### src/rtl/npc_ras.sv
// npc_ras: F-stage PC register with next-PC selection, stall hold,
// exception/eret redirection and a circular return-address stack (RAS)
// that checks each RET against its prediction and counts mispredictions.
//
// Ports:
//   clk, reset          rising-edge clock, synchronous active-high reset
//   stall               hold the PC (no RAS activity)
//   npcop               D-stage next-PC op (SEQ/BR/J/JAL/JR/JALR/RET, 7=SEQ)
//   cmp_true            branch condition resolved in D
//   pc_d                PC of the instruction in D
//   imm16, imm26        branch offset / jump index
//   reg_target          forwarded rs value for JR/JALR/RET
//   exc_req, eret, epc  exception redirect, return-from-exception and its target
//   pc                  registered F-stage PC
//   pc_plus4            pc+4 (combinational)
//   pc_misaligned       pc[1:0] != 0 (combinational)
//   ras_miss            one-cycle registered pulse after a RET misprediction
//   ras_miss_cnt        saturating count of RET mispredictions
//   ras_count           number of valid RAS entries
module npc_ras #(
  parameter int unsigned       WIDTH      = 32,
  parameter int unsigned       RAS_DEPTH  = 8,
  parameter logic [WIDTH-1:0]  RESET_PC   = WIDTH'(32'h0000_3000),
  parameter logic [WIDTH-1:0]  EXC_VECTOR = WIDTH'(32'h0000_4180),
  parameter int unsigned       CNT_W      = 16
) (
  input  logic                         clk,
  input  logic                         reset,
  input  logic                         stall,
  input  logic [2:0]                   npcop,
  input  logic                         cmp_true,
  input  logic [WIDTH-1:0]             pc_d,
  input  logic [15:0]                  imm16,
  input  logic [25:0]                  imm26,
  input  logic [WIDTH-1:0]             reg_target,
  input  logic                         exc_req,
  input  logic                         eret,
  input  logic [WIDTH-1:0]             epc,
  output logic [WIDTH-1:0]             pc,
  output logic [WIDTH-1:0]             pc_plus4,
  output logic                         pc_misaligned,
  output logic                         ras_miss,
  output logic [CNT_W-1:0]             ras_miss_cnt,
  output logic [$clog2(RAS_DEPTH):0]   ras_count
);

  localparam int unsigned PTR_W = $clog2(RAS_DEPTH);
  localparam int unsigned RCW   = PTR_W + 1;

  typedef enum logic [2:0] {
    OP_SEQ  = 3'd0,
    OP_BR   = 3'd1,
    OP_J    = 3'd2,
    OP_JAL  = 3'd3,
    OP_JR   = 3'd4,
    OP_JALR = 3'd5,
    OP_RET  = 3'd6,
    OP_RSV  = 3'd7
  } npcop_e;

  logic [WIDTH-1:0] fetch_pc_q, fetch_pc_d;
  logic [PTR_W-1:0] ras_ptr_q, ras_ptr_d;
  logic [RCW-1:0]   ras_count_q, ras_count_d;
  logic             ras_miss_q, ras_miss_d;
  logic [CNT_W-1:0] miss_cnt_q, miss_cnt_d;
  logic [WIDTH-1:0] ras_mem_q [RAS_DEPTH];

  npcop_e           op;
  logic             advance;
  logic             push;
  logic             pop;
  logic             miss;
  logic [WIDTH-1:0] seq_target;
  logic [WIDTH-1:0] br_target;
  logic [WIDTH-1:0] jmp_target;
  logic [WIDTH-1:0] ras_top;

  assign op         = npcop_e'(npcop);
  // RAS only moves when the PC advances under npcop control
  assign advance    = !exc_req && !eret && !stall;
  assign push       = advance && ((op == OP_JAL) || (op == OP_JALR));
  assign pop        = advance && (op == OP_RET);
  assign seq_target = fetch_pc_q + WIDTH'(4);
  assign br_target  = pc_d + WIDTH'(4) + {{(WIDTH-18){imm16[15]}}, imm16, 2'b00};
  assign jmp_target = {pc_d[WIDTH-1:28], imm26, 2'b00};
  // top of stack sits just below the write pointer
  assign ras_top    = ras_mem_q[ras_ptr_q - PTR_W'(1)];
  assign miss       = pop && ((ras_count_q == '0) || (ras_top != reg_target));

  // Next-PC selection: exc_req > eret > stall > npcop
  always_comb begin
    fetch_pc_d = fetch_pc_q;
    if (exc_req) begin
      fetch_pc_d = EXC_VECTOR;
    end else if (eret) begin
      fetch_pc_d = epc;
    end else if (!stall) begin
      case (op)
        OP_BR:                   fetch_pc_d = cmp_true ? br_target : seq_target;
        OP_J, OP_JAL:            fetch_pc_d = jmp_target;
        OP_JR, OP_JALR, OP_RET:  fetch_pc_d = reg_target;
        default:                 fetch_pc_d = seq_target;
      endcase
    end
  end

  // RAS pointer/occupancy and miss bookkeeping
  always_comb begin
    ras_ptr_d   = ras_ptr_q;
    ras_count_d = ras_count_q;
    ras_miss_d  = miss;
    miss_cnt_d  = miss_cnt_q;
    if (push) begin
      ras_ptr_d = ras_ptr_q + PTR_W'(1);
      if (ras_count_q != RCW'(RAS_DEPTH)) begin
        ras_count_d = ras_count_q + RCW'(1);
      end
    end else if (pop && (ras_count_q != '0)) begin
      ras_ptr_d   = ras_ptr_q - PTR_W'(1);
      ras_count_d = ras_count_q - RCW'(1);
    end
    if (miss && (miss_cnt_q != '1)) begin
      miss_cnt_d = miss_cnt_q + CNT_W'(1);
    end
  end

  always_ff @(posedge clk) begin
    if (reset) begin
      fetch_pc_q  <= RESET_PC;
      ras_ptr_q   <= '0;
      ras_count_q <= '0;
      ras_miss_q  <= 1'b0;
      miss_cnt_q  <= '0;
    end else begin
      fetch_pc_q  <= fetch_pc_d;
      ras_ptr_q   <= ras_ptr_d;
      ras_count_q <= ras_count_d;
      ras_miss_q  <= ras_miss_d;
      miss_cnt_q  <= miss_cnt_d;
    end
  end

  // Entry storage needs no reset; a full-stack push overwrites the oldest slot
  always_ff @(posedge clk) begin
    if (!reset && push) begin
      ras_mem_q[ras_ptr_q] <= pc_d + WIDTH'(8);
    end
  end

  assign pc            = fetch_pc_q;
  assign pc_plus4      = seq_target;
  assign pc_misaligned = (fetch_pc_q[1:0] != 2'b00);
  assign ras_miss      = ras_miss_q;
  assign ras_miss_cnt  = miss_cnt_q;
  assign ras_count     = ras_count_q;

endmodule

### config.mk
export PLATFORM = ihp-sg13g2
export DESIGN_NAME = npc_ras
export DESIGN_NICKNAME = d
export VERILOG_FILES = /design/src/rtl/npc_ras.sv
export SDC_FILE = /design/constraint.sdc
export NUM_CORES = 1
export LEC_CHECK = 0
export ABC_CLOCK_PERIOD_IN_PS = 5800
export BUFFER_PORTS_ARGS = -buffer_cell sg13g2_buf_1
export CAP_MARGIN = 20
export CORE_ASPECT_RATIO = 1.25
export CORE_MARGIN = 22
export CORE_UTILIZATION = 45
export CTS_BUF_LIST = sg13g2_buf_8
export CTS_CLUSTER_DIAMETER = 50
export CTS_CLUSTER_SIZE = 5
export DETAILED_ROUTE_END_ITERATION = 7
export PLACE_DENSITY = 0.73
export SLEW_MARGIN = 15
export SYNTH_ARGS = -nofsm -noshare
export SYNTH_HDL_FRONTEND = slang
export SYNTH_SLANG_ARGS = --single-unit
export TNS_END_PERCENT = 30
### constraint.sdc
create_clock -name clk -period 5.8 [get_ports clk]
set_input_delay 0.29 -clock clk [delete_from_list [all_inputs] [get_ports clk]]
set_output_delay 0.29 -clock clk [all_outputs]
set_load 0.02 [all_outputs]
==> metrics.cfg, run 1 <==
[yosys]
synth-compound-area-share=0.128
syn_area_um2=33400
ys_top_cells_by_area=dfrbpq_1 (46%), mux4_1 (5.7%), mux2_1 (4.5%)
yosys-top-cells-count=dfrbpq_1 (312), nor2_1 (200), nand2_1 (196), buf_1 (165), o21ai_1 (159)
synth.largest_area_cell=dfrbpq_1
ys_warn_count=1
synth.area.mux_share=0.102
yosysMostFrequentCell=dfrbpq_1
synth_top_cell_area_share=0.458
postSynthCellCount=1989
synth_comb_area_leader=simple AND/OR/NAND/NOR gates
yosysSeqAreaShare=0.458
yosys.area_share.simple=0.167
synthFlopType=dfrbpq_1
avgSynthCellArea_um2=16.8
synth_cell_type_count=39
synth_seq_cells=312
synth_xor_area_frac=0.0666

[sta]
finalMaxSlewViolations=0
fin_ws_ns=2.03
drv_fanout=1
rsz0062_at_grt=false
setup_viol=0
fin_worst_skew_ns=0.0152
min_period_ns=3.77
fin_tns_setup_ns=0
finalCritPeriodShare=0.650
clock.fmax_mhz=265
hold_viol_final=0
relSlewSlack=0.751
worst_pin_slew_ns=0.624

[placed_design]
placed_area_um2=36100
portBuffers=232
pre_cts_ws_ns=2.00
gp_congestion=0.548
hpwlAfterDp_um=63200

[power_and_ir_drop]
vdd_drop_max_mv=1.66
p_per_area_nw_per_um2=134
power_leakage_nw=2410

[routing]
route.detailed.drc=0
dr.pass1.iters=4
routed_wl_um=77300
viasPerCell=6.33
drtAntennaViolNets=0
via_count=16000
wl_per_cell_um=30.6
drt_iter0_markers=1131

[setup_path]
cp_slowest_cell=nor4_1
end_kind=flop
critPathKind=reg2reg
worst_ep_required_time_ns=6.00
critPathArrivalTime_ns=3.97
path_common_cell=buf_1
path_buf_inv=6
slowest_delay_ns=0.50
cp_top_family=buffers and inverters
worst-path-max-fanout=8
crit_path_cell_trace=buf_1, buf_1, buf_1, buf_1, buf_1, mux2_1, a22oi_1, nand2b_1, a22oi_1, xor2_1, nand4_1, nor4_1, or4_1, buf_1, nor2_1, xnor2_1, nor2_1
start_kind=flop

[clocking]
cts.repair.resized=0
clock_path_buffers=3
cts_setup_buffers=0
cts_buffers=81
tritoncts=built
hold_buffers=0
clock_sinks=312
path_clk_slew_ns=0.03
worstSkewPairLatency_ns=0.34
cts_root_buf=buf_8
htree_levels=4

[grt]
grt_max_degree=17
grt_antenna_before_repair=0
grt_pass1_vias=15400
grt_pass1_wl_um=115000
gr-usage-all-layers=0.0993
overflow=0

[finish]
fillerInstances=4092
drive_gt1_frac=0.0384
num-nets-final=2668
area_growth_syn_to_layout_pct=14.1
diodes=0
fin_area_um2=38100

[floorplanning]
initial_core_util=0.453
rows=80
die-height_um=348
io_pins=233
core_area_um2=73600
n_tap_cell=0
dieArea_um2=100000
fp.dieW_um=288

[min_path]
hold_path.class=in2reg

[flow_run]
maxCapViolCount=0

[run_status]
violations=fanout limit
status=complete, but fails checks

-- worst register-to-register path, stage delays in order (launching register included) --
cell and delay [ns]:
dfrbpq_1 0.21, buf_1 0.21, buf_1 0.33, buf_1 0.31, buf_1 0.33, buf_1 0.28
mux2_1 0.21, a22oi_1 0.11, nand2b_1 0.11, a22oi_1 0.13, xor2_1 0.13, nand4_1 0.11
nor4_1 0.50, or4_1 0.28, buf_1 0.18, nor2_1 0.07, xnor2_1 0.10, nor2_1 0.06
-- path summary, 6_finish.rpt --
kind / from / depth (start not counted) / to / slack, ns
worst min-delay path: epc[2] / 3 / pc[2]$_SDFFE_PP0P_ / 0.14
worst max-delay path: ras_ptr_q[1]$_SDFFE_PP0P_ / 17 / ras_miss_cnt[10]$_SDFFE_PP0P_ / 2.03
worst max register to register: ras_ptr_q[1]$_SDFFE_PP0P_ / 17 / ras_miss_cnt[10]$_SDFFE_PP0P_ / 2.03
worst min register to register: ras_mem_q[6][19]$_DFFE_PP_ / 2 / ras_mem_q[6][19]$_DFFE_PP_ / 0.28
-- layout by cell type, fill, tap and decap left out, drive strengths merged, types with 13 or more instances in the layout --
cell type,count
o21ai,159
nand3,36
xor2,67
nor4,25
xnor2,86
nor2b,23
a221oi,55
nor3,55
and3,13
nor2,202
dfrbpq,312
nand2b,26
inv,60
nand2,198
a21oi,155
tiehi,312
nand4,22
and2,33
mux4,50
or2,19
buf,466
mux2,83
a22oi,38
a21o,15
-- cell type report --
class / count / area [µm²] / share of cell area
Clock buffer: 82 / 1930 / 0.0508
Clock inverter: 4 / 23.6 / 0.000620
Inverter: 56 / 307 / 0.00806
Multi-Input combinational cell: 1374 / 15500 / 0.406
Sequential cell: 312 / 15300 / 0.402
Tie cell: 312 / 2260 / 0.0595
Timing Repair Buffer: 384 / 2790 / 0.0732
-- through the flow --
stage / hold WS [ns] / power, mW / cells / utilization
detailed placement: 0.278 / 3.44 / 2438 / 0.491
global route: 0.0931 / 5.23 / 2524 / 0.517
floorplan: 0.260 / 3.33 / 2300 / -
global placement: 0.272 / 3.43 / 2438 / 0.491
finish: 0.143 / 5.09 / 2524 / 0.517
CTS: 0.108 / 5.09 / 2524 / 0.517
-- flip-flops by register name, indices dropped and copies added (netlist names) --
register      cells
ras_miss_cnt     16
ras_count         4
ras_mem_q       256
ras_miss          1
ras_ptr_q         3
pc               32
-- cells by family after synthesis --
group / after synthesis
simple gates: 666
compound gates: 422
flops: 312
buf+inv: 302
xor+xnor: 153
mux: 133
other cells: 1
-- per-layer routing --
metal / share of wire / track usage / vias to the layer above / routed length [µm]
Metal5: 0.00081 / 0 / - / 63
Metal4: 0.065 / 0.00851 / 9 / 5030
Metal3: 0.43 / 0.149 / 595 / 33600
Metal2: 0.50 / 0.250 / 7490 / 38600
Metal1: - / - / 7871 / -
-- power breakdown --
part | switching, mW | total, mW | internal (mW)
combinational | 0.235 | 0.365 | 0.130
sequential | 0.0416 | 3.06 | 3.02
clock | 0.627 | 1.67 | 1.04
(Power assumes the default switching activity.)
==> run 2, diff against run 1 <==
Settings changed: ABC_AREA from default to 1, ABC_CLOCK_PERIOD_IN_PS 5800 to 3100, PLACE_DENSITY 0.73 to 0.76.
Clock period 5.8 ns to 3.1 ns, I/O delays scaled along.
==> run 2 against run 1 <==
The run still ends with fanout limit unresolved. Power grew 100%. Non-clock buffer count grew 95. Utilization grew 3.0 points. Worst hold slack lost 0.11 ns.
==> metrics.cfg, run 2 <==
[run_status]
status=complete, but fails checks
violations=fanout limit

[yosys]
synth_seq_cells=312
yosys-top-cells-count=a21oi_1 (346), dfrbpq_1 (312), nor2_1 (307), o21ai_1 (292), nand2_1 (270)
yosysMostFrequentCell=a21oi_1
ys_top_cells_by_area=dfrbpq_1 (46%), a21oi_1 (9.5%), o21ai_1 (8.0%)
yosysSeqAreaShare=0.464
synthFlopType=dfrbpq_1
postSynthCellCount=2337
ys_warn_count=1
synth_cell_type_count=37
avgSynthCellArea_um2=14.1
synth_top_cell_area_share=0.464
syn_area_um2=32900
synth.largest_area_cell=dfrbpq_1

[placed_design]
portBuffers=232
numPlacedInstances=2899
hpwlAfterDp_um=65300
placed_area_um2=36700
gp_congestion=0.602

[sta]
fin_hold_ws_ns=0.0328
fin_tns_setup_ns=0
finalMaxSlewViolations=0
clock.fmax_mhz=340
finalCritPeriodShare=0.947
setup_viol=0
hold_viol_final=0
min_period_ns=2.94
drv_fanout=1
relSlewSlack=0.812
rsz0062_at_grt=true
worst_pin_slew_ns=0.473
fin_worst_skew_ns=0.0147

[setup_path]
end_kind=output pin
critPathArrivalTime_ns=2.78
worst_ep_required_time_ns=2.94
crit_end=pc_plus4[30]
startpoint=pc[2]$_SDFFE_PP0P_
timing.rr.start=pc[2]$_SDFFE_PP0P_
start_kind=flop
rrSetupSlack_ns=0.28
r2r-end=pc[31]$_SDFFE_PP0P_
critPathKind=reg2out
worst-path-max-fanout=5
rr_worst_depth=25

[finish]
area_growth_syn_to_layout_pct=19.7
num-nets-final=3156
drive_gt1_frac=0.0631
diodes=0
largest_register_ffs=256
final_common_cell=buf_1
fin_area_um2=39400
regMostFlops=ras_mem_q
fin_cells=3028
layout_common_cells=buf_1 (439), a21oi_1 (345), tiehi (312)

[routing]
wl_metal2_um=40500
route.detailed.drc=0
dr.pass1.iters=5
wl_metal3_um=34400
drt_iter0_markers=1321
metal4_length_um=5510
viasPerCell=5.99
wl_per_cell_um=26.6
drtAntennaViolNets=0
routed_wl_um=80500
via_count=18100

[power_and_ir_drop]
p_int_mw=8.33
p_seq_frac=0.563
p_per_area_nw_per_um2=260
vdd_drop_max_mv=13.5
combPwrFrac=0.083
p_switching_mw=1.92
power_leakage_nw=2230
power_mw=10.3
netSwitchingFraction=0.187
clkPwrFrac=0.354

[clocking]
cts_buffers=82
htree_levels=4
path_clk_slew_ns=0.03
cts_root_buf=buf_8
worstSkewPairLatency_ns=0.35
tritoncts=built
clock_sinks=312
clock_path_buffers=3

[floorplanning]
io_pins=233
initial_core_util=0.457
die-height_um=346
rows=79
fp.dieW_um=286
n_tap_cell=0
dieArea_um2=99000
core_area_um2=72100

[grt]
grt_pass1_vias=17200
grt_antenna_before_repair=0
grt_pass1_wl_um=121000
overflow=0
grt_max_degree=17
gr-usage-all-layers=0.104

[flow_run]
maxCapViolCount=0

[min_path]
hold_path.class=in2reg

## run 2: cell count changes after synthesis, moves of 50 or more
cell,change
a21oi_1,+194
inv_1,+121
nand2_1,+74
mux2_1,-83
nor2_1,+107
o21ai_1,+133
mux4_1,-50
## run 2: logic make-up (layout without fill, tap and decap cells)
logic type | count (synthesis) | after routing | share of synthesized area
AO/OA/AOI/OAI | 710 | 710 | 0.203
other | 1 | 312 | 0.000220
flip-flops | 312 | 312 | 0.464
XOR/XNOR | 102 | 102 | 0.0450
buffers and inverters | 391 | 771 | 0.0874
AND/OR/NAND/NOR | 821 | 821 | 0.200
## run 2: stage by stage
step                       util  setup slack [ns]
final                     0.547             0.163
after global routing      0.547            -0.174
after CTS                 0.544            0.0485
after detailed placement  0.510           -0.0765
after global placement    0.510           -0.0255
after floorplan               -            0.0485
## run 2: critical path, cell delays in order, from the launching register on
cell	delay, ns
dfrbpq_2	0.21
nand3_1	0.14
nor2_2	0.11
nand4_1	0.16
nor3_2	0.13
nand3_1	0.10
nand2b_2	0.15
nor3_2	0.11
nand4_1	0.16
nand3b_1	0.18
nor2b_2	0.10
nand4_1	0.10
buf_2	0.11
nor2b_2	0.07
nand3_1	0.13
nor2b_2	0.07
and2_2	0.12
xor2_1	0.14
buf_2	0.13
## run 2: timing repair
item | CTS | global route
pin swaps | 2 | 5
setup endpoints to repair | 4 | 30
hold endpoints to repair | 3 | 5
hold buffers | 3 | 5
setup buffers | 7 | 11
gates resized for setup | 1 | 13
## run 2: power by group through the flow
stage | logic [mW] | clock network [mW] | registers [mW]
2_1_floorplan | 0.575 | 0 | 5.80
3_3_place_gp | 0.799 | 0 | 5.81
3_5_place_dp | 0.822 | 0 | 5.81
4_1_cts | 0.830 | 3.62 | 5.77
5_1_grt | 0.950 | 3.79 | 5.78
6_report | 0.852 | 3.63 | 5.77
## run 2: how the worst min path moves through the flow
| stage | start | to | slack, ns | depth (start not counted) |
|---|---|---|---|---|
| 2_1_floorplan | ras_mem_q[6][11]$_DFFE_PP_ | ras_mem_q[6][11]$_DFFE_PP_ | 0.27 | 2 |
| 3_3_place_gp | ras_mem_q[6][1]$_DFFE_PP_ | ras_mem_q[6][1]$_DFFE_PP_ | 0.28 | 2 |
| 3_5_place_dp | ras_mem_q[6][2]$_DFFE_PP_ | ras_mem_q[6][2]$_DFFE_PP_ | 0.28 | 2 |
| 4_1_cts | epc[6] | pc[6]$_SDFFE_PP0P_ | 0.0004 | 3 |
| 5_1_grt | epc[8] | pc[8]$_SDFFE_PP0P_ | 0.004 | 3 |
| 6_report | epc[19] | pc[19]$_SDFFE_PP0P_ | 0.03 | 3 |
## run 2: routing by layer
layer | GRT usage | up-vias | part of all wire
Metal3 | 0.156 | 738 | 0.43
Metal4 | 0.00826 | 2 | 0.068
Metal2 | 0.263 | 8352 | 0.50
Metal1 | - | 9043 | -
Metal5 | 0 | - | 0.00052
## run 2: layout make-up
class	instances	area, µm²
clock buffer	100	2360
clock inverter	3	18.1
fill	4105	32700
inverter	189	1060
multi-input combinational	1633	14800
sequential	312	15300
tie	312	2260
timing repair buffer	479	3650
==> run 3, diff against run 2 <==
Settings changed: CTS_BUF_LIST sg13g2_buf_8 to sg13g2_buf_16.
==> run 3 against run 2 <==
The run still ends with fanout limit unresolved. Sequential share of layout area down 1.9 points. Wire length up 1.7%. Die area unchanged. Register-to-register slack about the same. Final area up 5.0%. Flip-flop and latch count unchanged. Sequential power about the same. Critical endpoint is now pc_plus4[31]. Largest cell class unchanged.
==> metrics.cfg, run 3 (same netlist as run 2, synthesis figures left out) <==
[run_status]
status=complete, but fails checks
violations=fanout limit

[setup_path]
start_kind=flop
critPathArrivalTime_ns=2.77
timing.rr.start=pc[2]$_SDFFE_PP0P_
rr_worst_depth=25
critPathKind=reg2out
crit_end=pc_plus4[31]
worst-path-max-fanout=5
startpoint=pc[2]$_SDFFE_PP0P_
r2r-end=pc[31]$_SDFFE_PP0P_
worst_ep_required_time_ns=2.94
end_kind=output pin
rrSetupSlack_ns=0.27

[sta]
fin_worst_skew_ns=0.0110
drv_fanout=1
finalCritPeriodShare=0.943
rsz0062_at_grt=true
relSlewSlack=0.810
min_period_ns=2.92
hold_viol_final=0
finalMaxSlewViolations=0
clock.fmax_mhz=342
worst_pin_slew_ns=0.476
fin_ws_ns=0.177
setup_viol=0

[routing]
viasPerCell=6.00
drtAntennaViolNets=0
drt_iter0_markers=1291
dr.pass1.iters=5
wl_per_cell_um=27.1
via_count=18100
route.detailed.drc=0
routed_wl_um=81900

[min_path]
hold_path.class=in2reg

[grt]
grt_antenna_before_repair=0
grt_pass1_vias=17300
gr-usage-all-layers=0.106
overflow=0
grt_pass1_wl_um=123000
grt_max_degree=17

[finish]
drive_gt1_frac=0.0649
regMostFlops=ras_mem_q
num-nets-final=3149
fillerInstances=3886
area_growth_syn_to_layout_pct=25.7
fin_cells=3021
final_common_cell=buf_1
largest_register_ffs=256
utilization=0.574
diodes=0
layout_common_cells=buf_1 (438), a21oi_1 (345), tiehi (312)

[floorplanning]
core_area_um2=72100
io_pins=233
die-height_um=346
fp.dieW_um=286
dieArea_um2=99000
initial_core_util=0.457
n_tap_cell=0
rows=79

[clocking]
path_clk_slew_ns=0.02
hold_buffers=0
tritoncts=built
htree_levels=4
clock_sinks=312
cts_buffers=82
worstSkewPairLatency_ns=0.32
cts_root_buf=buf_16
clock_path_buffers=3

[power_and_ir_drop]
vdd_drop_max_mv=13.2
power_leakage_nw=2180
power_mw=12.8
p_per_area_nw_per_um2=310

[placed_design]
numPlacedInstances=2899
hpwlAfterDp_um=65300
gp_congestion=0.602
portBuffers=232
pre_cts_ws_ns=-0.0765

[flow_run]
maxCapViolCount=0

## run 3: cell types whose count changed in the layout (fill, tap and decap cells not counted)
cell / previous run / this run
inv_1: 178 / 175
inv_2: 11 / 14
buf_4: 2 / 5
dlygate4sd3_1: 8 / 0
buf_1: 439 / 438
inv_4: 3 / 6
buf_16: 0 / 97
buf_8: 102 / 2
buf_2: 28 / 27
## run 3: where the power goes
| part | internal [mW] | total [mW] | switching (mW) |
|---|---|---|---|
| Clock | 4.54 | 6.19 | 1.66 |
| Sequential | 5.70 | 5.78 | 0.0828 |
| Combinational | 0.280 | 0.852 | 0.572 |
## run 3: worst min path at each step
stage	startpoint	end	slack [ns]	depth (start not counted)
global route	epc[22]	pc[22]$_SDFFE_PP0P_	0.01	3
CTS	epc[15]	pc[15]$_SDFFE_PP0P_	0.02	3
finish	epc[15]	pc[15]$_SDFFE_PP0P_	0.05	3
global placement	ras_mem_q[6][1]$_DFFE_PP_	ras_mem_q[6][1]$_DFFE_PP_	0.28	2
floorplan	ras_mem_q[6][11]$_DFFE_PP_	ras_mem_q[6][11]$_DFFE_PP_	0.27	2
detailed placement	ras_mem_q[6][2]$_DFFE_PP_	ras_mem_q[6][2]$_DFFE_PP_	0.28	2
## run 3: metrics by stage
step / TNS (ns) / instance area (µm²) / hold slack [ns]
global route: -0.224 / 41400 / 0.0134
global placement: -0.178 / 36700 / 0.280
finish: 0 / 41400 / 0.0534
floorplan: 0 / 35200 / 0.268
detailed placement: -0.866 / 36700 / 0.285
CTS: 0 / 41200 / 0.0210
## run 3: worst max-delay path, stage by stage, from the launching register on
cell and delay, ns:
dfrbpq_2 0.21, nand3_1 0.13, nor2_2 0.12, nand4_1 0.17
nor3_2 0.13, nand3_1 0.10, nand2b_2 0.15, nor3_2 0.11
nand4_1 0.18, nand3b_1 0.18, nor2b_2 0.10, nand4_1 0.10
buf_2 0.11, nor2b_2 0.07, nand3_1 0.13, nor2b_2 0.08
and2_2 0.12, nand2_2 0.05, xnor2_1 0.09, buf_2 0.13
## run 3: metal layers
layer	share of wire	routed length, µm	vias up	track usage
Metal1	-	-	9027	-
Metal2	0.51	42100	8392	0.270
Metal3	0.42	34400	699	0.156
Metal4	0.065	5330	4	0.0105
Metal5	0.00039	32	-	0
## run 3: timing repair
action                                  4_1_cts  5_1_grt
setup buffers                                 6       13
resized for setup                             1       21
endpoints found under the setup margin        3       34
cloned                                        0        0
pin swaps                                     2        7
## run 3: cell type report
cell class              instances  area, µm²  share of cell area
flip-flops and latches        312      15300               0.369
multi-input cells            1633      14800               0.357
clock buffers                  97       4400               0.106
repair buffers                472       3540              0.0856
tie cells                     312       2260              0.0547
inverters                     189       1070              0.0258
clock inverters                 6       50.8             0.00123
